--- src/rtl/sar_result_averager.sv ---
// Averages 2^AVG_LOG2 SAR conversion results and presents the floored mean
// on a valid/ready port with a sticky overrun flag.
module sar_result_averager #(
   parameter int ADC_BITS    = 4,
   parameter int CONV_CYCLES = 5,
   parameter int AVG_LOG2    = 2
) (
   input  logic                clk,
   input  logic                rstn,
   input  logic                enable,
   input  logic [ADC_BITS-1:0] adc_out,
   output logic                sample_strobe,
   output logic [ADC_BITS-1:0] avg_data,
   output logic                avg_valid,
   input  logic                avg_ready,
   output logic                overrun,
   input  logic                clear_overrun
);

   localparam int PH_W  = (CONV_CYCLES > 1) ? $clog2(CONV_CYCLES) : 1;
   localparam int CNT_W = (AVG_LOG2 > 0) ? AVG_LOG2 : 1;
   localparam int ACC_W = ADC_BITS + AVG_LOG2;
   localparam logic [PH_W-1:0]  PH_LAST  = PH_W'(CONV_CYCLES - 1);
   localparam logic [CNT_W-1:0] CNT_LAST = CNT_W'((1 << AVG_LOG2) - 1);

   typedef enum logic {IDLE, RUN} state_t;

   state_t              r_state;
   logic [PH_W-1:0]     r_phase;
   logic [CNT_W-1:0]    r_count;
   logic [ACC_W-1:0]    r_acc;
   logic                r_strobe;
   logic [ADC_BITS-1:0] r_data;
   logic                r_valid;
   logic                r_overrun;

   logic                w_capture;
   logic                w_last;
   logic [ACC_W-1:0]    w_sum;
   logic [ADC_BITS-1:0] w_result;

   assign w_capture = enable && (r_phase == PH_LAST);
   assign w_last    = w_capture && (r_count == CNT_LAST);
   assign w_sum     = r_acc + ACC_W'(adc_out);
   assign w_result  = w_sum[ACC_W-1:AVG_LOG2];

   always_ff @(posedge clk or negedge rstn) begin
      if (!rstn) begin
         r_state   <= IDLE;
         r_phase   <= '0;
         r_count   <= '0;
         r_acc     <= '0;
         r_strobe  <= 1'b0;
         r_data    <= '0;
         r_valid   <= 1'b0;
         r_overrun <= 1'b0;
      end else begin
         r_strobe <= w_capture;

         // Leaving RUN discards any partial average and realigns the phase.
         case (r_state)
            IDLE: if (enable) r_state <= RUN;
            RUN: begin
               if (!enable) begin
                  r_state <= IDLE;
                  r_phase <= '0;
                  r_count <= '0;
                  r_acc   <= '0;
               end
            end
            default: r_state <= IDLE;
         endcase

         if (enable) begin
            if (w_capture) begin
               r_phase <= '0;
               if (w_last) begin
                  r_count <= '0;
                  r_acc   <= '0;
               end else begin
                  r_count <= r_count + CNT_W'(1);
                  r_acc   <= w_sum;
               end
            end else begin
               r_phase <= r_phase + PH_W'(1);
            end
         end

         // A fresh result may replace one being accepted on the same edge.
         if (w_last && (!r_valid || avg_ready)) begin
            r_data  <= w_result;
            r_valid <= 1'b1;
         end else if (r_valid && avg_ready) begin
            r_valid <= 1'b0;
         end

         if (w_last && r_valid && !avg_ready)
            r_overrun <= 1'b1;
         else if (clear_overrun)
            r_overrun <= 1'b0;
      end
   end

   assign sample_strobe = r_strobe;
   assign avg_data      = r_data;
   assign avg_valid     = r_valid;
   assign overrun       = r_overrun;

endmodule

--- config.mk ---
export PLATFORM = asap7
export DESIGN_NAME = sar_result_averager
export DESIGN_NICKNAME = d
export VERILOG_FILES = /design/src/rtl/sar_result_averager.sv
export SDC_FILE = /design/constraint.sdc
export NUM_CORES = 1
export LEC_CHECK = 0
export ABC_AREA = 1
export BUFFER_PORTS_ARGS = -buffer_cell BUFx4_ASAP7_75t_R
export CAP_MARGIN = 10
export CORE_MARGIN = 1
export CORE_UTILIZATION = 55
export CORNER = TC
export DETAILED_ROUTE_END_ITERATION = 8
export PLACE_DENSITY = 0.78
export SYNTH_ARGS = -nofsm -noshare
export SYNTH_HDL_FRONTEND = slang
export SYNTH_SLANG_ARGS = --single-unit
--- constraint.sdc ---
# times in ps, capacitances in fF
create_clock -name clk -period 361 [get_ports clk]
set_clock_uncertainty 20 [all_clocks]
set_input_delay 54.15 -clock clk [delete_from_list [all_inputs] [get_ports clk]]
set_output_delay 54.15 -clock clk [all_outputs]
set_load 0.5 [all_outputs]
==> out/results.tsv, run 1 <==
stage	metric	value	unit
timing	max_clock_freq	3440	MHz
worst_setup_path	reg2reg_slack	70	ps
detailed_routing	route.detailed.drc	0	
die	core_area	27.70	sq um
synth	syn_inst	113	
power_and_ir_drop	power_leakage	14.45	nW
die	io_pins	16	
clock_network	clk-insertion-delay-late	46	ps
synth	syn_avg_cell_area	0.1453	sq um
detailed_routing	num_vias	989	
die	initial_core_util	0.5926	
synth	seq_area_frac_synth	0.4387	
worst_setup_path	critPathKind	reg -> reg	
power_and_ir_drop	powerDensity	9429	nW/um^2
placement	pre_cts_ws	71.44	ps
final_layout	layout-drive-gt1-share	0.3026	
worst_setup_path	cp.arrival	297	ps
synth	syn-cell-area	16.42	sq um
timing	fin_ws	70.28	ps
detailed_routing	routed_wirelength	229	um
clock_network	htreeDepth	1	
worst_setup_path	regToRegEndpoint	r_acc[4]	
worst_setup_path	rr_worst_depth	9	
worst_setup_path	worstSetupStartpointType	register	
timing	finalSetupTns	0	ps
status	outcome	complete, no violations	
power_and_ir_drop	vdd.ir_drop.worst	4509	uV
timing	finalHoldViolations	0	
timing	setup_viol	0	
clock_network	root_buffer	BUFx2	
detailed_routing	drt_iter0_drc	13	
detailed_routing	firstDrtPassIters	2	
final_layout	antennaDiodeCount	0	
detailed_routing	vias_per_cell	5.205	
timing	max-slew-margin-rel	0.8169	
die	num_rows	19	
clock_network	cts_num_sinks	19	
die	die_w	7.463	um
timing	tightest_slew	58.60	ps
timing	fin_crit_sh	0.8053	
die	die_y	7.463	um
worst_setup_path	regToRegStartpoint	r_acc[0]	
final_layout	nets	163	
global_routing	grt_first_pass_wirelength	416	um
clock_network	clk_pin_slew	31	ps
synth	synth-warning-count	1	
clock_network	ctsResizeCount	0	
placement	hpwl	193.2	um
timing	finalMaxSlewViolations	0	
synth	synth.distinct_cells	24	
placement	portBuffers	15	
global_routing	grt_start_max_net_pins	20	
global_routing	track_usage	0.05620	
placement	placed_cell_area	19.77	sq um
timing	grt_setup_unrepaired	no	
global_routing	grt_pass1_vias	949	
final_layout	area_growth	23.54	%
synth	synth-seq-cells	19	
clock_network	cts_tree	done	
final_layout	fillers	129	
final_layout	final_area	20.28	sq um
detailed_routing	wire_per_inst	1.205	um
die	dieArea	55.70	sq um
worst_setup_path	path_max_fanout	3	
timing	fin_crit	290.7	ps
final_layout	final_common_cell	INVx1	
clock_network	numCtsBuffers	3	
detailed_routing	drt.antenna.violating_nets	0	
worst_setup_path	end_kind	register	
hold_path	hold_class	in -> async	
clock_network	cts_max_path_buffers	2	
worst_setup_path	crit_required	368	ps
run	drv_cap	0	
final_layout	mostFrequentLayoutCells	INVx1 (26), DFFASRHQNx1 (19), TIEHIx1 (19)	
global_routing	gr-total-overflow	0	
placement	globalplace.congestion	0.4734	
stage by stage:
step           total power (W)  hold WS (ps)  utilization  instances
6_report             0.0001912         3.644       0.7321        190
5_1_grt              0.0001988         2.810       0.7321        190
3_5_place_dp         0.0001630         37.46       0.7137        183
2_1_floorplan        0.0001505         12.99            -        131
4_1_cts              0.0001924         4.006       0.7321        190
3_3_place_gp         0.0001613         38.03       0.7137        183
power by group:
| group | switching (W) | leakage, nW | total [W] | internal [W] |
|---|---|---|---|---|
| sequential | 0.0000145 | 2.79 | 0.0000745 | 0.0000599 |
| combinational | 0.0000449 | 11.4 | 0.0000869 | 0.0000420 |
| clock | 0.0000185 | 0.273 | 0.0000298 | 0.0000113 |
| total | 0.0000779 | 14.4 | 0.000191 | 0.000113 |
critical path, stage by stage, from the launching register on:
cell	delay, ps
DFFASRHQNx1	75
INVx1	18
NAND2x1	13
INVx1	14
FAx1	25
INVx1	25
OAI21x1	16
AOI21x1	19
XOR2x2	34
OAI22x1	13
synthesized netlist by cell type:
cell type | count | area share
INVx1 | 26 | 0.069
DFFASRHQNx1 | 19 | 0.44
NOR2x1 | 8 | 0.043
XOR2x2 | 8 | 0.078
AOI21x1 | 6 | 0.043
NAND2x1 | 6 | 0.032
NOR2x2 | 6 | 0.053
OAI21x1 | 6 | 0.043
OAI22x1 | 5 | 0.044
NAND2x2 | 4 | 0.036
AND2x2 | 2 | 0.011
AO21x1 | 2 | 0.011
AO22x1 | 2 | 0.016
INVx2 | 2 | 0.0071
OR3x1 | 2 | 0.011
AND2x4 | 1 | 0.0089
AND3x1 | 1 | 0.0053
AO32x1 | 1 | 0.0071
AOI22x1 | 1 | 0.0089
BUFx2 | 1 | 0.0044
FAx1 | 1 | 0.012
NAND3x1 | 1 | 0.0098
OA21x2 | 1 | 0.0062
TIEHIx1 | 1 | 0.0027
metal layers:
metal / vias to the layer above / track usage / wire (um)
M7: - / 0 / 0
M6: 0 / 0 / 0
M5: 0 / 0.01478 / 5
M4: 10 / 0.01739 / 17
M3: 46 / 0.1177 / 120
M2: 530 / 0.1237 / 85
M1: 403 / - / -
sequential cells by signal, summed over array words and instances, names as in the netlist:
name,count
r_state,1
overrun,1
r_acc,6
r_phase,3
avg_valid,1
r_count,2
avg_data,4
sample_strobe,1
how the worst max path moves through the flow:
stage | start | endpoint | slack, ps | depth (start not counted)
final | r_acc[0] | r_acc[4] | 70 | 9
after global routing | r_acc[0] | r_acc[4] | 57 | 9
after CTS | r_acc[0] | r_acc[4] | 69 | 9
after detailed placement | r_acc[0] | r_acc[4] | 71 | 9
after global placement | r_acc[0] | r_acc[4] | 78 | 9
after floorplan | r_acc[0] | r_acc[4] | 83 | 9
final cells by class:
cell class	count	area, sq um	area share
Multi-Input combinational cell	64	7.844	0.3868
Sequential cell	19	7.203	0.3551
Timing Repair Buffer	18	1.750	0.08627
Inverter	28	1.254	0.06183
Tap cell	38	1.108	0.05464
Tie cell	19	0.8311	0.04098
Clock buffer	4	0.2916	0.01438
repair_timing:
action                                  4_1_cts  5_1_grt
setup buffers                                 0        0
hold endpoints to repair                     21        0
hold buffers                                  3        0
endpoints found under the setup margin        0        0
cells by family after synthesis:
family                   count (synthesis)  synth area share
AO/OA/AOI/OAI                           24            0.1785
AND/OR/NAND/NOR                         31            0.2087
flip-flops                              19            0.4387
buffers and inverters                   29           0.08082
XOR/XNOR                                 8           0.07815
other                                    1          0.002664
adder cells (fa/ha/maj)                  1           0.01243
(Power assumes the default switching activity.)
==> run 2, diff against run 1 <==
--- a/config.mk
+++ b/config.mk
@@ -9,10 +9,10 @@
 export BUFFER_PORTS_ARGS = -buffer_cell BUFx4_ASAP7_75t_R
 export CAP_MARGIN = 10
 export CORE_MARGIN = 1
-export CORE_UTILIZATION = 55
+export CORE_UTILIZATION = 51
 export CORNER = TC
 export DETAILED_ROUTE_END_ITERATION = 8
-export PLACE_DENSITY = 0.78
+export PLACE_DENSITY = 0.76
 export SYNTH_ARGS = -nofsm -noshare
 export SYNTH_HDL_FRONTEND = slang
 export SYNTH_SLANG_ARGS = --single-unit
==> constraint.sdc (replaced) <==
# times in ps, capacitances in fF
create_clock -name clk -period 264 [get_ports clk]
set_clock_uncertainty 20 [all_clocks]
set_input_delay 39.6 -clock clk [delete_from_list [all_inputs] [get_ports clk]]
set_output_delay 39.6 -clock clk [all_outputs]
set_load 0.5 [all_outputs]
==> out/results.tsv, run 2 (same netlist as run 1, synthesis figures left out) <==
stage	metric	value	unit	change
worst_setup_path	crit_end	r_acc[4]		
detailed_routing	routed_wirelength	258	um	+13%
clock_network	numCtsBuffers	3		unchanged
timing	max-slew-margin-rel	0.7428		-0.07408
worst_setup_path	crit_path_cell_trace	INVx1, NAND2x1, INVx1, FAx1, INVx1, OAI21x1, AOI21x1, XOR2x2, OAI22x1		
clock_network	cts_tree	done		
timing	grt_setup_unrepaired	yes		
worst_setup_path	critPathMostFrequentCell	INVx1		
power_and_ir_drop	power_leakage	16.71	nW	+16%
final_layout	antennaDiodeCount	0		unchanged
worst_setup_path	rr_worst_depth	9		unchanged
placement	globalplace.congestion	0.4655		-1.7%
global_routing	track_usage	0.06157		+0.005369
timing	setup_viol	4		+4
worst_setup_path	cp-startpoint	r_acc[0]		
timing	finalMaxSlewViolations	0		unchanged
global_routing	gr-total-overflow	0		unchanged
clock_network	htreeDepth	1		unchanged
die	initial_core_util	0.5414		-0.05128
clock_network	cts_num_sinks	19		unchanged
worst_setup_path	reg2reg_slack	-5	ps	-75 ps
final_layout	final_common_cell	INVx1		
timing	fin_crit_sh	1.017		+0.2122
final_layout	post-route-util	0.7135		-0.01864
worst_setup_path	path_max_fanout	2		-1
detailed_routing	num_vias	1044		+5.6%
clock_network	cts_max_path_buffers	2		unchanged
hold_path	hold_class	in -> reg		
timing	finalSetupTns	-11.38	ps	-11.38 ps
clock_network	root_buffer	BUFx2		
clock_network	clk-insertion-delay-late	47	ps	+2 ps
timing	finalHoldViolations	0		unchanged
worst_setup_path	regToRegEndpoint	r_acc[4]		
detailed_routing	firstDrtPassIters	2		unchanged
worst_setup_path	critPathKind	reg -> reg		
worst_setup_path	regToRegStartpoint	r_acc[0]		
die	die_y	7.673	um	+2.8%
placement	portBuffers	15		unchanged
detailed_routing	route.detailed.drc	0		unchanged
status	violations	setup timing		
timing	fin_crit	268.6	ps	-22.10 ps
status	outcome	finished, violations left		
final_layout	layout-drive-gt1-share	0.3614		+0.05881
placement	placed_cell_area	20.62	sq um	+4.3%
final_layout	mostFrequentLayoutCells	INVx1 (26), DFFASRHQNx1 (19), TIEHIx1 (19)		
global_routing	grt_start_max_net_pins	20		unchanged
timing	max_clock_freq	3723	MHz	+8.2%
detailed_routing	wl_m2	91	um	+7.1%
final_layout	final_area	21.64	sq um	+6.7%
timing	tightest_slew	82.31	ps	+23.71 ps
clock_network	clk_pin_slew	35	ps	+4 ps
worst_setup_path	worstSetupStartpointType	register		
power_and_ir_drop	powerDensity	13880	nW/um^2	+47%
final_layout	largest_register_ffs	6		unchanged
global_routing	grt_first_pass_wirelength	457	um	+9.9%
final_layout	regMostFlops	r_acc		
power_and_ir_drop	vdd.ir_drop.worst	7095	uV	+57%
worst_setup_path	crit_slowest_cell	DFFASRHQNx1		
die	io_pins	16		unchanged
die	num_rows	20		+1
worst_setup_path	end_kind	register		
worst_setup_path	max_stage_delay	68	ps	-8 ps
die	die_w	7.673	um	+2.8%
worst_setup_path	cp.arrival	279	ps	-18 ps
global_routing	grt_pass1_vias	1061		+12%
detailed_routing	vias_per_cell	5.068		-2.6%
placement	hpwl	207.4	um	+7.3%
detailed_routing	dr.max_layer_used	M5		
detailed_routing	wl_m3	138	um	+15%
hold_path	hp-start	avg_ready		
die	core_area	30.33	sq um	+9.5%
detailed_routing	drt_iter0_drc	20		+7
detailed_routing	wire_per_inst	1.252	um	+3.9%
run	drv_cap	0		unchanged
die	dieArea	58.87	sq um	+5.7%
timing	fin_ws	-4.618	ps	-74.90 ps
worst_setup_path	crit_required	275	ps	-93 ps
detailed_routing	m4_length	15	um	-12%
detailed_routing	drt.antenna.violating_nets	0		unchanged
clock_network	ctsResizeCount	0		unchanged
final_layout	nets	177		+8.6%
final_layout	area_growth	31.79	%	
## run 2: cell count changes in the layout (fill, tap and decap cells not counted), sizes merged
cell  delta
BUF     +14
## run 2: worst min-delay path by stage
stage,depth (start not counted),to,slack [ps]
finish,4,overrun,7
global route,4,overrun,6
CTS,3,r_acc[0],2
detailed placement,1,avg_valid,30
global placement,1,overrun,29
floorplan,0,avg_data[0],-2
## run 2: area by class of cell
cell class / instances / area [sq um]
well taps: 40 / 1.166
repair buffers: 32 / 2.916
flip-flops and latches: 19 / 7.203
inverters: 28 / 1.254
multi-input cells: 64 / 7.844
clock buffers: 4 / 0.4228
fillers: 172 / 8.690
tie cells: 19 / 0.8311
## run 2: what timing repair did
action / CTS / global route
setup buffers: 1 / 0
cloned: 0 / 0
hold buffers: 6 / 1
pin swaps: 3 / 2
hold endpoints to repair: 21 / 1
endpoints found under the setup margin: 4 / 6
## run 2: stage by stage
stage | worst slack (ps) | hold WS [ps] | total power, W | std cells
final | -4.618 | 6.944 | 0.0003003 | 206
after global routing | -18.10 | 6.116 | 0.0003118 | 206
after CTS | -6.426 | 2.175 | 0.0003016 | 205
after detailed placement | -6.834 | 29.65 | 0.0002432 | 194
after global placement | -1.043 | 29.26 | 0.0002401 | 194
after floorplan | -13.59 | -1.563 | 0.0002056 | 131
## run 2: critical path, delay by kind of cell, from the launching register on
family | cells | cell delay [ps]
AO/OA/AOI/OAI | 3 | 46
XOR/XNOR | 1 | 34
adder cells (fa/ha/maj) | 1 | 22
buffers and inverters | 3 | 50
flip-flops | 1 | 68
AND/OR/NAND/NOR | 1 | 12
## run 2: layer usage
metal  vias up  track usage
M6           0            0
M1         431            -
M3          38       0.1270
M7           -            0
M2         564       0.1256
M4          11      0.01696
M5           0      0.03175
## run 2: where the power goes
part	leakage [nW]	total [W]	switching [W]	internal, W
Sequential	2.79	0.0000940	0.0000122	0.0000818
Clock	0.512	0.0000554	0.0000278	0.0000276
Combinational	13.4	0.000151	0.0000752	0.0000757
Total	16.7	0.000300	0.000115	0.000185
==> run 3, diff against run 2 <==
--- a/config.mk
+++ b/config.mk
@@ -9,10 +9,11 @@
 export BUFFER_PORTS_ARGS = -buffer_cell BUFx4_ASAP7_75t_R
 export CAP_MARGIN = 10
 export CORE_MARGIN = 1
-export CORE_UTILIZATION = 51
+export CORE_UTILIZATION = 53
 export CORNER = TC
+export CTS_BUF_LIST = BUFx4_ASAP7_75t_R
 export DETAILED_ROUTE_END_ITERATION = 8
-export PLACE_DENSITY = 0.76
+export PLACE_DENSITY = 0.78
 export SYNTH_ARGS = -nofsm -noshare
 export SYNTH_HDL_FRONTEND = slang
 export SYNTH_SLANG_ARGS = --single-unit
==> out/results.tsv, run 3 (same netlist as run 1, synthesis figures left out) <==
stage	metric	value	unit	change
clock_network	htreeDepth	1		unchanged
worst_setup_path	crit_required	277	ps	+2 ps
timing	finalMaxSlewViolations	0		unchanged
clock_network	cts_max_path_buffers	2		unchanged
final_layout	final_area	21.56	sq um	-0.34%
worst_setup_path	path_max_fanout	2		unchanged
power_and_ir_drop	switching_power	0.0001121	W	-2.7%
hold_path	hp-start	adc_out[0]		
detailed_routing	drt_iter0_drc	15		-25%
global_routing	use_m3	0.1211		-0.005946
global_routing	m2_usage	0.1208		-0.004800
final_layout	area_growth	31.35	%	
detailed_routing	routed_wirelength	235	um	-8.9%
power_and_ir_drop	combPwrFrac	0.507		+0.005
die	initial_core_util	0.5520		+0.01061
worst_setup_path	regToRegStartpoint	r_acc[0]		
die	num_rows	20		unchanged
detailed_routing	drt.antenna.violating_nets	0		unchanged
final_layout	final_common_cell	INVx1		
run	drv_cap	0		unchanged
status	outcome	finished, violations left		
timing	setup_viol	4		unchanged
final_layout	finalNonFillerCells	205		-0.49%
placement	dpl.cell_count	194		unchanged
clock_network	root_buffer	BUFx4		
placement	portBuffers	15		unchanged
final_layout	nets	176		-0.56%
detailed_routing	wire_per_inst	1.146	um	-8.5%
power_and_ir_drop	p_int	0.0001852	W	about the same
status	violations	setup timing		
final_layout	largest_register_ffs	6		unchanged
worst_setup_path	cp.arrival	285	ps	+6 ps
die	die_w	7.565	um	-1.4%
final_layout	layout-drive-gt1-share	0.3636		+0.002191
hold_path	hold_class	in -> reg		
timing	max_clock_freq	3675	MHz	-1.3%
power_and_ir_drop	power_frac_clock	0.176		-0.009
timing	max-slew-margin-rel	0.7414		-0.001356
worst_setup_path	worstSetupStartpointType	register		
clock_network	clk_pin_slew	21	ps	-14 ps
timing	fin_ws	-8.085	ps	-3.467 ps
timing	fin_crit	272.1	ps	+3.467 ps
die	io_pins	16		unchanged
power_and_ir_drop	power_leakage	16.66	nW	-0.30%
timing	finalHoldViolations	0		unchanged
clock_network	cts_tree	done		
global_routing	grt_first_pass_wirelength	424	um	-7.2%
global_routing	busiest_layer	M3		
detailed_routing	num_vias	1045		+0.096%
global_routing	grt_pass1_vias	1040		-2.0%
worst_setup_path	end_kind	register		
worst_setup_path	critPathKind	reg -> reg		
detailed_routing	wl_m2	87	um	-4.4%
global_routing	track_usage	0.05635		-0.005224
power_and_ir_drop	powerDensity	13790	nW/um^2	-0.65%
detailed_routing	route.detailed.drc	0		unchanged
placement	placed_cell_area	20.62	sq um	unchanged
die	core_area	29.74	sq um	-1.9%
worst_setup_path	cp-startpoint	r_acc[0]		
final_layout	regMostFlops	r_acc		
detailed_routing	m4_length	15	um	unchanged
placement	hpwl	194	um	-6.5%
power_and_ir_drop	finalPower	0.0002973	W	-0.99%
detailed_routing	firstDrtPassIters	2		unchanged
clock_network	clk-insertion-delay-late	51	ps	+3 ps
power_and_ir_drop	vdd.ir_drop.worst	6689	uV	-5.7%
final_layout	antennaDiodeCount	0		unchanged
global_routing	m4_usage	0.01069		-0.006270
power_and_ir_drop	p_seq_frac	0.317		+0.004
timing	tightest_slew	82.74	ps	+0.4340 ps
final_layout	post-route-util	0.7250		+0.01154
clock_network	numCtsBuffers	3		unchanged
timing	hold_ws	3.579	ps	-3.365 ps
placement	globalplace.congestion	0.4608		-1.0%
die	die_y	7.565	um	-1.4%
detailed_routing	wl_m3	124	um	-10%
power_and_ir_drop	switching_share	0.3771		-0.006467
die	dieArea	57.23	sq um	-2.8%
final_layout	mostFrequentLayoutCells	INVx1 (25), DFFASRHQNx1 (19), TIEHIx1 (19), BUFx4 (19), BUFx3 (10)		
global_routing	gr-total-overflow	0		unchanged
global_routing	grt_start_max_net_pins	20		unchanged
clock_network	cts_num_sinks	19		unchanged
detailed_routing	vias_per_cell	5.098		+0.58%
timing	fin_crit_sh	1.031		+0.01313
timing	grt_setup_unrepaired	yes		
run 3: power by group through the flow:
stage	Clock, W	Combinational [W]	Sequential, W
3_3_place_gp	0	0.000144	0.0000959
2_1_floorplan	0	0.000104	0.000102
3_5_place_dp	0	0.000146	0.0000961
5_1_grt	0.0000553	0.000157	0.0000951
6_report	0.0000524	0.000151	0.0000941
4_1_cts	0.0000532	0.000149	0.0000943
run 3: through the flow:
step                worst slack (ps)  setup TNS, ps
finish                        -8.085         -22.53
global route                  -17.19         -58.10
CTS                           -10.42         -34.08
detailed placement            -8.479         -20.54
global placement              -1.053         -1.053
floorplan                     -13.59         -44.24
run 3: area by class of cell:
type                    count  area [sq um]
clock buffers               4        0.4082
fillers                   156         8.179
inverters                  28         1.268
multi-input cells          64         7.844
flip-flops and latches     19         7.203
well taps                  40         1.166
tie cells                  19        0.8311
repair buffers             31         2.843
run 3: what timing repair did:
item	4_1_cts	5_1_grt
gates resized for setup	1	0
setup buffers	0	1
pin swaps	5	2
hold endpoints to repair	21	0
setup endpoints to repair	4	6
hold buffers	6	0
run 3: path summary, 6_finish.rpt:
kind / to / slack (ps) / depth (start not counted)
setup / recovery: r_acc[5] / -8 / 10
hold / removal: r_acc[0] / 4 / 3
setup reg to reg: r_acc[5] / -8 / 10
hold reg to reg: overrun / 37 / 1
max in group asynchronous: r_acc[4] / 190 / 3
min in group asynchronous: overrun / 12 / 3
run 3: critical path: stages, from the launching register on:
cell and delay [ps]:
DFFASRHQNx1 62, INVx1 13, NAND2x1 19, INVx2 11
FAx1 28, INVx1 23, OAI21x1 12, AOI21x1 16
NAND3x1 18, NAND2x1 16, OAI21x1 15
run 3: metal layers:
layer | vias up | share of wire
M6 | 0 | 0
M1 | 429 | -
M4 | 11 | 0.064
M5 | 0 | 0.030
M2 | 557 | 0.37
M7 | - | 0
M3 | 48 | 0.53
